[src/rtl/launch_sequencer.sv]
// Run controller that drives a core's reset/start/ack handshake NUM_RUNS times per Go edge
// and records per-run latency. Optional watchdog: define LAUNCH_TIMEOUT_EN.
module launch_sequencer #(
  parameter int NUM_RUNS     = 4,
  parameter int RESET_CYCLES = 2,
  parameter int START_CYCLES = 1,
  parameter int CNT_W        = 32,
  parameter int TIMEOUT      = 100000
) (
  input  logic                          Clk,
  input  logic                          Reset,
  input  logic                          Go,
  input  logic                          Abort,
  input  logic                          DutAck,
  output logic                          DutReset,
  output logic                          DutStart,
  output logic                          Busy,
  output logic                          Done,
  output logic                          TimedOut,
  output logic [$clog2(NUM_RUNS+1)-1:0] RunIdx,
  output logic [CNT_W-1:0]              LastCycles,
  output logic [CNT_W-1:0]              MaxCycles
);

  localparam int RUN_W  = $clog2(NUM_RUNS + 1);
  localparam int PH_MAX = (RESET_CYCLES > START_CYCLES) ? RESET_CYCLES : START_CYCLES;
  localparam int PH_W   = (PH_MAX > 1) ? $clog2(PH_MAX) : 1;

  localparam logic [PH_W-1:0]  RST_LAST   = PH_W'(RESET_CYCLES - 1);
  localparam logic [PH_W-1:0]  START_LAST = PH_W'(START_CYCLES - 1);
  localparam logic [RUN_W-1:0] RUNS       = RUN_W'(NUM_RUNS);
  localparam logic [CNT_W-1:0] CNT_MAX    = '1;

  if (NUM_RUNS < 1 || RESET_CYCLES < 1 || START_CYCLES < 1 || TIMEOUT < 1) begin : g_bad_param
    $error("launch_sequencer: NUM_RUNS, RESET_CYCLES, START_CYCLES and TIMEOUT must be >= 1");
  end

  typedef enum logic [2:0] {S_IDLE, S_RST, S_GAP, S_START, S_WAIT, S_DONE} state_e;

  state_e             state_q, state_d;
  logic               go_q;
  logic [PH_W-1:0]    ph_q, ph_d;
  logic [CNT_W-1:0]   cnt_q, cnt_d, cnt_inc;
  logic [RUN_W-1:0]   run_idx_q, run_idx_d, run_next;
  logic [CNT_W-1:0]   last_q, last_d, max_q, max_d;
  logic               timed_out_q, timed_out_d;
  logic               dut_reset_q, dut_reset_d, dut_start_q, dut_start_d;
  logic               busy_q, busy_d, done_q, done_d;
  logic               go_rise;

  assign go_rise  = Go & ~go_q;
  assign cnt_inc  = (cnt_q == CNT_MAX) ? cnt_q : cnt_q + 1'b1;
  assign run_next = run_idx_q + 1'b1;

  always_comb begin
    state_d     = state_q;
    ph_d        = ph_q;
    cnt_d       = cnt_q;
    run_idx_d   = run_idx_q;
    last_d      = last_q;
    max_d       = max_q;
    timed_out_d = timed_out_q;

    if (Abort) begin
      state_d = S_IDLE;
    end else begin
      unique case (state_q)
        S_IDLE: if (go_rise) begin
          state_d     = S_RST;
          ph_d        = '0;
          run_idx_d   = '0;
          last_d      = '0;
          max_d       = '0;
          timed_out_d = 1'b0;
        end
        S_RST: begin
          if (ph_q == RST_LAST) state_d = S_GAP;
          else                  ph_d    = ph_q + 1'b1;
        end
        S_GAP: begin
          state_d = S_START;
          ph_d    = '0;
          cnt_d   = '0;
        end
        S_START: begin
          cnt_d = cnt_inc;
          if (ph_q == START_LAST) state_d = S_WAIT;
          else                    ph_d    = ph_q + 1'b1;
        end
        S_WAIT: begin
          cnt_d = cnt_inc;
          if (DutAck) begin
            last_d    = cnt_q;
            max_d     = (cnt_q > max_q) ? cnt_q : max_q;
            run_idx_d = run_next;
            if (run_next == RUNS) begin
              state_d = S_DONE;
            end else begin
              state_d = S_RST;
              ph_d    = '0;
            end
`ifdef LAUNCH_TIMEOUT_EN
          end else if (cnt_q == CNT_W'(TIMEOUT)) begin
            // Watchdog abandons the remaining runs; ack in the same cycle wins above.
            timed_out_d = 1'b1;
            last_d      = CNT_W'(TIMEOUT);
            state_d     = S_DONE;
`endif
          end
        end
        S_DONE: if (!Go) state_d = S_IDLE;
        default: state_d = S_IDLE;
      endcase
    end

    // Outputs are decoded from the next state so every port comes straight from a flop.
    dut_reset_d = (state_d == S_IDLE) || (state_d == S_RST);
    dut_start_d = (state_d == S_START);
    busy_d      = (state_d != S_IDLE) && (state_d != S_DONE);
    done_d      = (state_d == S_DONE);
  end

  // NOTE: sequential state uses non-blocking assignments so all flops update together.
  always_ff @(posedge Clk) begin
    if (!Reset) begin
      state_q     <= S_IDLE;
      go_q        <= 1'b1;  // Go held high through reset must not look like an edge
      ph_q        <= '0;
      cnt_q       <= '0;
      run_idx_q   <= '0;
      last_q      <= '0;
      max_q       <= '0;
      timed_out_q <= 1'b0;
      dut_reset_q <= 1'b1;
      dut_start_q <= 1'b0;
      busy_q      <= 1'b0;
      done_q      <= 1'b0;
    end else begin
      state_q     <= state_d;
      go_q        <= Go;
      ph_q        <= ph_d;
      cnt_q       <= cnt_d;
      run_idx_q   <= run_idx_d;
      last_q      <= last_d;
      max_q       <= max_d;
      timed_out_q <= timed_out_d;
      dut_reset_q <= dut_reset_d;
      dut_start_q <= dut_start_d;
      busy_q      <= busy_d;
      done_q      <= done_d;
    end
  end

  assign DutReset   = dut_reset_q;
  assign DutStart   = dut_start_q;
  assign Busy       = busy_q;
  assign Done       = done_q;
  assign TimedOut   = timed_out_q;
  assign RunIdx     = run_idx_q;
  assign LastCycles = last_q;
  assign MaxCycles  = max_q;

endmodule

[config.mk]
export PLATFORM = asap7
export DESIGN_NAME = launch_sequencer
export DESIGN_NICKNAME = d
export VERILOG_FILES = /design/src/rtl/launch_sequencer.sv
export SDC_FILE = /design/constraint.sdc
export NUM_CORES = 1
export LEC_CHECK = 0
export ABC_AREA = 1
export BUFFER_PORTS_ARGS = -buffer_cell BUFx2_ASAP7_75t_R
export CAP_MARGIN = 0
export CORE_MARGIN = 2.5
export CORE_UTILIZATION = 62
export CORNER = TC
export CTS_CLUSTER_DIAMETER = 30
export CTS_CLUSTER_SIZE = 12
export DETAILED_ROUTE_END_ITERATION = 16
export PLACE_DENSITY_LB_ADDON = 0.15
export SKIP_LAST_GASP = 1
export SYNTH_ARGS = -nofsm -noshare
export SYNTH_HDL_FRONTEND = slang
export SYNTH_SLANG_ARGS = --single-unit
export TNS_END_PERCENT = 100
[constraint.sdc]
# times in ps, capacitances in fF
create_clock -name Clk -period 815 [get_ports Clk]
set_input_delay 122.25 -clock Clk [delete_from_list [all_inputs] [get_ports Clk]]
set_output_delay 122.25 -clock Clk [all_outputs]
set_load 1 [all_outputs]
==> summary.md, run 1 <==
| Metric | Value |
|---|---|
| Status | finished clean |
| Layout Nets | between 1000 and 1500 |
| Setup Crit Path Kind | flip-flop to flip-flop |
| RSZ-0062 raised after global routing | false |
| Fin. Hold Viols | 0 |
| Pint | 232.7 uW |
| Max-slew headroom | 0.1741 |
| Psw | around 100 uW |
| Worst hold path type | flip-flop to flip-flop |
| Final setup violation count | 0 |
| N_diodes | 0 |
| Leakage power | between 0.1 and 0.15 uW |
| Post-synthesis sequential area ratio | 0.2688 |
| Synth top area share | 0.2688 |
| Cell variety after synth | 33 |
| Antenna Nets Post-Route | 0 |
| Worst setup SP type | flip-flop |
| Routed len/inst | 1.881 um |
| Clk_skew | slightly above 5 ps |
| DRC viols | 0 |
| Switching part of the total | 0.3007 |
| CTS Buffer Depth | 2 |
| Initial DRC count | roughly 120 |
| Clk Latency, worst-skew pair | approximately 70 ps |
| Final Slew Violations | 0 |
| Final WS setup | between 300 and 400 ps |
| Cells after Synth | ~1000 |
| CTS tree | done |
| Die area | between 300 and 400 um^2 |
| Via-to-Cell Ratio | 7.003 |
| Syn_area_per_cell | between 0.1 and 0.15 um^2 |
| Clock-pin slew on the worst setup and hold paths | approximately 33 ps |
| Die Wd | between 15 and 20 um |
| Tcrit/Tclk final | 0.6002 |
| Finished Layout Cells | 1146 |
| Largest net degree at the start of global routing | 67 |
| Max rail drop VDD | 1025 uV |
| CTS buffer count | 9 |
| Power per cell area | between 2000 and 3000 nW/um^2 |
| Max Freq | 2044 MHz |
| Sinks on the clock net | 108 |
| IO Count | 77 |
| Yosys reg bits | 108 |
| Clock Tree Root | BUFx4 |
| Reg power frac | 0.505 |
| Arrival time at the worst endpoint | around 540 ps |
| IO buf count | 75 |
| Combinational Power Share | 0.195 |
| Critical-path maximum fanout | 21 |
| Post-Route WL | 2156 um |
| Via count | between 8000 and 9000 |
| Die height | ~19 um |
| Hold buffers post-CTS | 0 |
| Inst Count DP | around 1100 |
| Htree depth | 3 |
| Synth Warn # | 1 |
| Final TNS setup | 0 ps |
| Gpl congestion | ~0.57 |
| Layout area overhead | 5.251% |
| Post-synthesis net count | around 1000 |
| CP Data Required Time | 867 ps |
| Max-Cap Viols | 0 |
| Initial core utilization | 0.6353 |
| GRT overflow | 0 |
| Vias in the first global route | 7299 |
| Post-Syn Area | between 100 and 150 um^2 |
| Most frequent cells in the layout | 133 x INVx1, 132 x AOI21x1, 120 x NAND2x1, 108 x DFFHQNx1, 104 x NOR2x1 |
| DP HPWL | 1614 um |
| Global-route wire length before repair | ~3500 um |
| Place WS | around 340 ps |
| Min Tclk post-route | between 400 and 500 ps |
| Tot GR Track Use | 0.07534 |
| Synth top area cells | DFFHQNx1 27%, AOI21x1 13%, NAND2x1 9.0% |
| Resize count post-CTS | 0 |
| Setup bufs post-CTS | 0 |
| Core area | approximately 180 um^2 |
| Final Hold Slack | 66.29 ps |
| # rows | 50 |
| Final Total Pwr | approximately 330 uW |
| Synth area leader | DFFHQNx1 |
| Worst-margin pin slew | 264.3 ps |
| CP Capture Type | flip-flop |
| Pre-Repair DR Iteration Count | 4 |
| Share of cells above drive strength 1 | 0.2897 |
| Most common cell after layout, fill and taps aside | INVx1 |
| Clock share of power | 0.301 |
## metal layers
metal	global-route usage	wire, um
M3	0.1461	1009
M4	0.02611	192
M5	0.01473	47
M2	0.1784	906
M7	0	0
M6	0	0
## cells in the mapped netlist
cell        n
AND2x2     13
AND3x1     56
AND4x1     13
AND4x2      1
AO21x1     17
AO221x1     1
AOI21x1   132
AOI22x1     1
BUFx2      36
BUFx3      16
BUFx4f      1
BUFx6f      8
DFFHQNx1  108
INVx1     134
INVx2      16
INVx3       1
NAND2x1   120
NAND2x2    17
NAND3x1     9
NOR2x1    104
NOR2x2     29
NOR3x1      2
NOR3x2      1
OA211x2     2
OA21x2     81
OAI21x1    40
OR2x2       1
OR3x1       4
OR4x1       1
TIELOx1     1
XNOR2x2    21
XOR2x1      1
XOR2x2     20
## stage by stage
stage	util	area, um^2
2_1_floorplan	-	117.2
3_3_place_gp	0.6562	121.0
3_5_place_dp	0.6562	121.0
4_1_cts	0.6687	123.3
5_1_grt	0.6687	123.3
6_report	0.6687	123.3
## sequential cells by signal, summed over array words and instances (netlist names)
register / cells
Done: 1
go_q: 1
RunIdx: 3
DutStart: 1
MaxCycles: 32
DutReset: 1
Busy: 1
LastCycles: 32
ph_q: 1
state_q: 3
cnt_q: 32
## path summary, 6_finish.rpt
path | startpoint | end | slack (ps) | cells past startpoint
min reg2reg | LastCycles[29] | LastCycles[29] | 66 | 2
max | cnt_q[10] | cnt_q[8] | 326 | 8
min | LastCycles[29] | LastCycles[29] | 66 | 2
max reg2reg | cnt_q[10] | cnt_q[8] | 326 | 8
## cell type report
type | instances | area [um^2]
multi-input combinational | 687 | 73.47
tie | 1 | 0.04374
fill | 1066 | 61.10
sequential | 108 | 31.49
clock inverter | 4 | 0.6269
inverter | 151 | 6.882
timing repair buffer | 83 | 6.226
tap | 100 | 2.916
clock buffer | 12 | 1.677
## power by group through the flow
stage                     registers, uW  clock network, uW  logic (uW)
final                               168                100        64.8
after CTS                           168                102        65.4
after floorplan                     174                  0        56.2
after global routing                168                107        68.3
after global placement              175                  0        64.9
after detailed placement            175                  0        65.2
## cell families after synthesis
| family | synth area share |
|---|---|
| xor+xnor | 0.05761 |
| other cells | 0.0003733 |
| flops | 0.2688 |
| simple gates | 0.3104 |
| buf+inv | 0.1039 |
| compound gates | 0.2589 |
## worst max-delay path, cell delays in order (launching register included)
cell,delay (ps)
DFFHQNx1,75
INVx1,37
AND4x2,54
AND4x1,71
NAND3x1,20
OAI21x1,109
BUFx3,65
NAND2x1,17
AOI21x1,14
(Power assumes the default switching activity.)
==> inputs of run 2 (changes only) <==
Settings changed: ABC_AREA 1 to 0, CORE_UTILIZATION 62 to 53.
Clock period 815 ps to 402 ps, I/O delays scaled along.
==> summary.md, run 2 <==
| Metric | Value |
|---|---|
| Cell variety after synth | 35 (was 33) |
| Switching part of the total | 0.2575 (was 0.3007) |
| RSZ-0062 raised after global routing | false (unchanged) |
| Layout Nets | 762 (was 1046) |
| Pre-Repair DR Iteration Count | 3 (was 4) |
| Post-Syn Area | 86.80 um^2 (was 117.2 um^2) |
| Gpl congestion | 0.5478 (was 0.5677) |
| Crit path max-delay family | simple AND/OR/NAND/NOR gates (unchanged) |
| Syn_area_per_cell | 0.1252 um^2 (was 0.1162 um^2) |
| Design Area, Final | 96.18 um^2 (was 123.3 um^2) |
| Most frequent cells after synthesis | 110 x INVx1, 108 x DFFHQNx1, 65 x BUFx2 (was 134 x INVx1, 132 x AOI21x1, 120 x NAND2x1) |
| Layer carrying the most global-route usage | M2 (unchanged) |
| Htree depth | 3 (unchanged) |
| Final Total Pwr | 620.8 uW (was 332.9 uW) |
| Clock Tree Root | BUFx4 (unchanged) |
| Critical-path maximum fanout | 5 (was 21) |
| Clk_skew | 5.402 ps (was 5.048 ps) |
| Crit-path cells | OR3x1 > OR4x1 > OR5x1 > OR3x1 > OR5x1 > OR2x2 > AO21x1 > AO32x1 (was INVx1 > AND4x2 > AND4x1 > NAND3x1 > OAI21x1 > BUFx3 > NAND2x1 > AOI21x1) |
| CTS tree | done (unchanged) |
| IO buf count | 75 (unchanged) |
| Synth top area share | 0.3628 (was 0.2688) |
| Share of cells above drive strength 1 | 0.3163 (was 0.2897) |
| CP Capture Type | flip-flop (unchanged) |
| Initial DRC count | 145 (was 123) |
| Max-slew headroom | 0.4588 (was 0.1741) |
| Setup bufs post-CTS | 0 (unchanged) |
| Die area | 316.7 um^2 (was 351.5 um^2) |
| Status | finished clean (unchanged) |
| Synth Warn # | 1 (unchanged) |
| Via count | 6337 (was 8025) |
| Critical path's largest stage delay | 58 ps (was 109 ps) |
| CTS Buffer Depth | 2 (unchanged) |
| Power per cell area | 6455 nW/um^2 (was 2699 nW/um^2) |
| Layout area overhead | 10.82% (was 5.251%) |
| Die height | 17.80 um (was 18.75 um) |
| FILL cells | 844 (was 1066) |
| Final TNS setup | 0 ps (unchanged) |
| Post-synthesis net count | 698 (was 1013) |
| DP HPWL | 1322 um (was 1614 um) |
| IO Count | 77 (unchanged) |
| Yosys reg bits | 108 (unchanged) |
| Max rail drop VDD | 2242 uV (was 1025 uV) |
| Most frequent cells in the layout | 110 x INVx1, 107 x DFFHQNx1, 76 x BUFx2, 55 x NAND2x1 (was 133 x INVx1, 132 x AOI21x1, 120 x NAND2x1, 108 x DFFHQNx1, 104 x NOR2x1) |
| Min Tclk post-route | 390.6 ps (was 489.2 ps) |
| Antenna Nets Post-Route | 0 (unchanged) |
| Synth top area cells | DFFHQNx1 36%, AOI22x1 7.2%, INVx1 5.5% (was DFFHQNx1 27%, AOI21x1 13%, NAND2x1 9.0%) |
| Reg power frac | 0.547 (was 0.505) |
| Critical-path top delay cell | DFFHQNx1 (was OAI21x1) |
| Final setup violation count | 0 (unchanged) |
| Clk Latency, worst-skew pair | 68 ps (was 69 ps) |
| Fin. Hold Viols | 0 (unchanged) |
| Seq. cell area | 31.51 um^2 (was 31.49 um^2) |
| Global-route wire length before repair | 2883 um (was 3526 um) |
| Multi-input combinational cell area | 45.50 um^2 (was 73.47 um^2) |
| Leakage power | 0.09467 uW (was 0.1213 uW) |
| Max Freq | 2560 MHz (was 2044 MHz) |
| Worst path bufs/invs | 0 (was 2) |
| Core area | 158.3 um^2 (was 184.4 um^2) |
| GR M2 Demand/Resource | 0.1536 (was 0.1784) |
| Worst hold path type | primary input to flip-flop (was flip-flop to flip-flop) |
| CTS buffer count | 9 (unchanged) |
| Pint | 460.9 uW (was 232.7 uW) |
| # rows | 46 (was 50) |
| Reg2reg setup slack | 11 ps (was 326 ps) |
| Vias in the first global route | 5832 (was 7299) |
| Initial core utilization | 0.5484 (was 0.6353) |
| Worst setup SP type | flip-flop (unchanged) |
| Worst-margin pin slew | 173.2 ps (was 264.3 ps) |
| N_diodes | 0 (unchanged) |
| Psw | 159.9 uW (was 100.1 uW) |
| DRC viols | 0 (unchanged) |
| Most common cell in the netlist | INVx1 (unchanged) |
| Cells after Synth | 693 (was 1008) |
| Clock-pin slew on the worst setup and hold paths | 30 ps (was 33 ps) |
| Clock share of power | 0.317 (was 0.301) |
| Tot GR Track Use | 0.06723 (was 0.07534) |
| Most common cell after layout, fill and taps aside | INVx1 (unchanged) |
| CP Data Required Time | 467 ps (was 867 ps) |
| Post-synthesis sequential area ratio | 0.3628 (was 0.2688) |
| Post-synth top flop | DFFHQNx1 (unchanged) |
| Die Wd | 17.80 um (was 18.75 um) |
| GRT overflow | 0 (unchanged) |
| Via-to-Cell Ratio | 7.420 (was 7.003) |
| Tcrit/Tclk final | 0.9716 (was 0.6002) |
| Setup Crit Path Kind | flip-flop to flip-flop (unchanged) |
| Arrival time at the worst endpoint | 456 ps (was 541 ps) |
| Max-Cap Viols | 0 (unchanged) |
| Dpl cell area | 94.13 um^2 (was 121.0 um^2) |
| M4 usage | 0.02539 (was 0.02611) |
| Largest net degree at the start of global routing | 117 (was 67) |
| Grt M3 use | 0.1318 (was 0.1461) |
| Post-Route WL | 1801 um (was 2156 um) |
| Synth area leader | DFFHQNx1 (unchanged) |
| Final Slew Violations | 0 (unchanged) |
| Sinks on the clock net | 108 (unchanged) |
| Combinational Power Share | 0.137 (was 0.195) |
| Fraction of registers with async set/reset | 0 (unchanged) |
| Routed len/inst | 2.109 um (was 1.881 um) |
run 2: changes by cell type in the layout (fill, tap and decap cells not counted), sizes merged, moves of 40 or more:
cell   previous run  this run
BUF              95       135
INV             154       111
NOR2            133        12
AOI22             1        43
NAND2           137        55
OA21             81        11
AOI21           132         4
run 2: area by class of cell:
type | count | share of cell area
clock buffer | 15 | 0.02016
timing repair buffer | 120 | 0.09974
clock inverter | 1 | 0.001061
inverter | 110 | 0.05002
multi-input combinational | 407 | 0.4731
tap | 92 | 0.02789
sequential | 108 | 0.3276
tie | 1 | 0.0004548
run 2: logic make-up (layout without fill, tap and decap cells):
kind of cell | after synthesis | in the layout | synth area share
flip-flops | 108 | 108 | 0.3628
adder cells (fa/ha/maj) | 3 | 3 | 0.004536
XOR/XNOR | 26 | 26 | 0.04804
other | 1 | 1 | 0.0005039
buffers and inverters | 177 | 246 | 0.1124
AND/OR/NAND/NOR | 176 | 176 | 0.1902
AO/OA/AOI/OAI | 202 | 202 | 0.2815
run 2: power groups by stage:
stage	Sequential, uW	Clock [uW]	Combinational [uW]
floorplan	353	0	65.9
global placement	354	0	84.7
detailed placement	354	0	85.6
CTS	340	200	86.0
global route	340	207	90.2
finish	339	197	84.8
run 2: per-stage QoR:
| stage | hold slack, ps | worst slack (ps) | utilization | std cells |
|---|---|---|---|---|
| finish | 16.85 | 11.40 | 0.6077 | 854 |
| global route | 12.58 | 0.8614 | 0.6077 | 854 |
| CTS | 14.93 | 11.41 | 0.6076 | 854 |
| detailed placement | 52.58 | 15.71 | 0.5947 | 838 |
| global placement | 52.12 | 23.98 | 0.5947 | 838 |
| floorplan | 50.96 | 2.112 | - | 693 |
run 2: worst paths after layout:
path	start	endpoint	cells past startpoint
min	Go	go_q	2
max	cnt_q[5]	cnt_q[27]	8
max reg2reg	cnt_q[5]	cnt_q[27]	8
min reg2reg	MaxCycles[16]	MaxCycles[16]	1
run 2: per-layer routing:
layer | wire length, um | share of wire
M6 | 0 | 0
M7 | 0 | 0
M3 | 871 | 0.48
M5 | 39 | 0.022
M4 | 167 | 0.093
M2 | 723 | 0.40
run 2: what timing repair did:
action / in CTS / in global routing
setup endpoints to repair: 0 / 11
hold buffers: 0 / 0
resized for setup: 0 / 1
endpoints found under the hold margin: 0 / 0
==> inputs of run 3 (changes only) <==
Settings changed: CORE_UTILIZATION 53 to 59, RECOVER_POWER set to 25.
Clock period 402 ps to 360 ps, I/O delays scaled along.
==> summary.md, run 3 (synthesis gave the netlist of run 2 again) <==
| Metric | Value |
|---|---|
| Max-slew headroom | 0.3646 (was 0.4588) |
| IO buf count | 75 (unchanged) |
| DRC viols | 0 (unchanged) |
| Clk_skew | 4.951 ps (was 5.402 ps) |
| Min Tclk post-route | 362.1 ps (was 390.6 ps) |
| Global-route wire length before repair | 3020 um (was 2883 um) |
| Switching part of the total | 0.2446 (was 0.2575) |
| Reg2reg setup slack | -2 ps (was 11 ps) |
| Die Wd | 17.13 um (was 17.80 um) |
| Worst setup SP type | flip-flop (unchanged) |
| Largest net degree at the start of global routing | 117 (unchanged) |
| Tot GR Track Use | 0.07557 (was 0.06723) |
| Status | finished, violations left (was finished clean) |
| Pint | 547.5 uW (was 460.9 uW) |
| FILL cells | 770 (was 844) |
| Seq. cell area | 31.49 um^2 (was 31.51 um^2) |
| Critical path's largest stage delay | 69 ps (was 58 ps) |
| # rows | 44 (was 46) |
| GRT overflow | 0 (unchanged) |
| Via-to-Cell Ratio | 7.410 (was 7.420) |
| CTS tree | done (unchanged) |
| Worst R2R End | MaxCycles[4] (was cnt_q[27]) |
| Leakage power | 0.1054 uW (was 0.09467 uW) |
| RR Startpoint | cnt_q[23] (was cnt_q[5]) |
| Final WS setup | -2.075 ps (was 11.40 ps) |
| Layout area overhead | 16.24% (was 10.82%) |
| Critical-path top delay cell | DFFHQNx1 (unchanged) |
| CTS Buffer Depth | 2 (unchanged) |
| Final TNS setup | -9.787 ps (was 0 ps) |
| Clock share of power | 0.333 (was 0.317) |
| Htree depth | 3 (unchanged) |
| Crit path to | MaxCycles[4] (was cnt_q[27]) |
| RSZ-0062 raised after global routing | true (was false) |
| Reg power frac | 0.520 (was 0.547) |
| Fin. Hold Viols | 0 (unchanged) |
| Share of cells above drive strength 1 | 0.3532 (was 0.3163) |
| M4 WL post-DR | 160 um (was 167 um) |
| Place WS | -15.99 ps (was 15.71 ps) |
| Clk Latency, worst-skew pair | 67 ps (was 68 ps) |
| Critical Path Source | cnt_q[23] (was cnt_q[5]) |
| Pre-Repair DR Iteration Count | 4 (was 3) |
| Wl on M2 | 684 um (was 723 um) |
| IO Count | 77 (unchanged) |
| CTS buffer count | 9 (unchanged) |
| Setup Crit Path Kind | flip-flop to flip-flop (unchanged) |
| Tcrit/Tclk final | 1.006 (was 0.9716) |
| Post-Route WL | 1873 um (was 1801 um) |
| Routed len/inst | 2.093 um (was 2.109 um) |
| Crit path max-delay family | simple AND/OR/NAND/NOR gates (unchanged) |
| Die height | 17.13 um (was 17.80 um) |
| Hold buffers post-CTS | 0 (unchanged) |
| Max Freq | 2762 MHz (was 2560 MHz) |
| Clock Tree Root | BUFx4 (unchanged) |
| CP Capture Type | flip-flop (unchanged) |
| Antenna Nets Post-Route | 0 (unchanged) |
| Initial core utilization | 0.6067 (was 0.5484) |
| Max-Cap Viols | 0 (unchanged) |
| Reg2reg path depth | 10 (was 8) |
| Most common cell after layout, fill and taps aside | INVx1 (unchanged) |
| Most frequent CP cell | OR4x1 |
| Via count | 6632 (was 6337) |
| Final setup violation count | 8 (was 0) |
| Die area | 293.4 um^2 (was 316.7 um^2) |
| Power per cell area | 7186 nW/um^2 (was 6455 nW/um^2) |
| Arrival time at the worst endpoint | 424 ps (was 456 ps) |
| Core area | 143.1 um^2 (was 158.3 um^2) |
| Psw | 177.3 uW (was 159.9 uW) |
| DP HPWL | 1388 um (was 1322 um) |
| Critical-path maximum fanout | 10 (was 5) |
| Final Slew Violations | 0 (unchanged) |
| Clock-pin slew on the worst setup and hold paths | 30 ps (about the same) |
| Gpl congestion | 0.5588 (was 0.5478) |
| Violated checks | negative setup slack |
| CP Data Required Time | 422 ps (was 467 ps) |
| Vias in the first global route | 6264 (was 5832) |
| Sinks on the clock net | 108 (unchanged) |
| Worst hold path type | primary input to flip-flop (unchanged) |
| N_diodes | 0 (unchanged) |
| Combinational Power Share | 0.148 (was 0.137) |
| Initial DRC count | 206 (was 145) |
| Worst path bufs/invs | 2 (was 0) |
| M3 WL | 980 um (was 871 um) |
| Critical path depth | 10 (was 8) |
| Max rail drop VDD | 2863 uV (was 2242 uV) |
| Layout Nets | 807 (was 762) |
| Multi-input combinational cell area | 45.64 um^2 (was 45.50 um^2) |
| Crit-path cells | XOR2x2 > OR4x1 > OR4x1 > NOR2x1 > BUFx3 > OA21x2 > OR5x1 > AO211x2 > BUFx6f > AOI22x1 (was OR3x1 > OR4x1 > OR5x1 > OR3x1 > OR5x1 > OR2x2 > AO21x1 > AO32x1) |
| Worst-margin pin slew | 203.3 ps (was 173.2 ps) |
| Most frequent cells in the layout | 110 x INVx1, 108 x DFFHQNx1, 77 x BUFx3, 76 x BUFx2, 55 x NAND2x1 (was 110 x INVx1, 107 x DFFHQNx1, 76 x BUFx2, 55 x NAND2x1) |
## run 3: metal layers
| metal | part of all wire | vias up | GRT usage |
|---|---|---|---|
| M1 | - | 2609 | - |
| M2 | 0.37 | 3608 | 0.1589 |
| M3 | 0.52 | 342 | 0.1627 |
| M4 | 0.085 | 73 | 0.02359 |
| M5 | 0.026 | 0 | 0.01779 |
| M6 | 0 | 0 | 0 |
| M7 | 0 | - | 0 |
## run 3: what timing repair did
item,in CTS,in global routing
gates cloned,0,1
setup endpoints to repair,16,53
pin swaps,2,0
resized for setup,0,2
setup buffers,4,2
## run 3: metrics by stage
| step | instance area [um^2] | std cells | power, uW | hold slack, ps | utilization |
|---|---|---|---|---|---|
| 2_1_floorplan | 87.51 | 693 | 467.9 | 50.96 | - |
| 6_report | 100.9 | 895 | 725.0 | 11.47 | 0.7053 |
| 3_3_place_gp | 97.82 | 872 | 497.5 | 52.34 | 0.6838 |
| 5_1_grt | 100.9 | 895 | 744.3 | 5.870 | 0.7053 |
| 3_5_place_dp | 97.82 | 872 | 499.0 | 53.16 | 0.6838 |
| 4_1_cts | 100.5 | 892 | 726.5 | 8.264 | 0.7027 |
## run 3: power groups by stage
| stage | Sequential, uW | Combinational [uW] | Clock [uW] |
|---|---|---|---|
| 3_3_place_gp | 392 | 105 | 0 |
| 2_1_floorplan | 394 | 73.9 | 0 |
| 6_report | 377 | 107 | 241 |
| 5_1_grt | 377 | 113 | 254 |
| 4_1_cts | 377 | 107 | 243 |
| 3_5_place_dp | 393 | 106 | 0 |
## run 3: cell type report
| type | count | area share |
|---|---|---|
| multi-input cells | 408 | 0.4523 |
| flip-flops and latches | 108 | 0.3121 |
| repair buffers | 164 | 0.1386 |
| inverters | 110 | 0.04769 |
| well taps | 88 | 0.02543 |
| clock buffers | 16 | 0.02341 |
| tie cells | 1 | 0.0004335 |
## run 3: how the worst min path moves through the flow
stage | from | end | depth (start not counted)
3_3_place_gp | MaxCycles[12] | MaxCycles[12] | 1
6_report | Go | go_q | 2
5_1_grt | Go | go_q | 2
4_1_cts | Go | go_q | 2
2_1_floorplan | MaxCycles[12] | MaxCycles[12] | 1
3_5_place_dp | MaxCycles[12] | MaxCycles[12] | 1
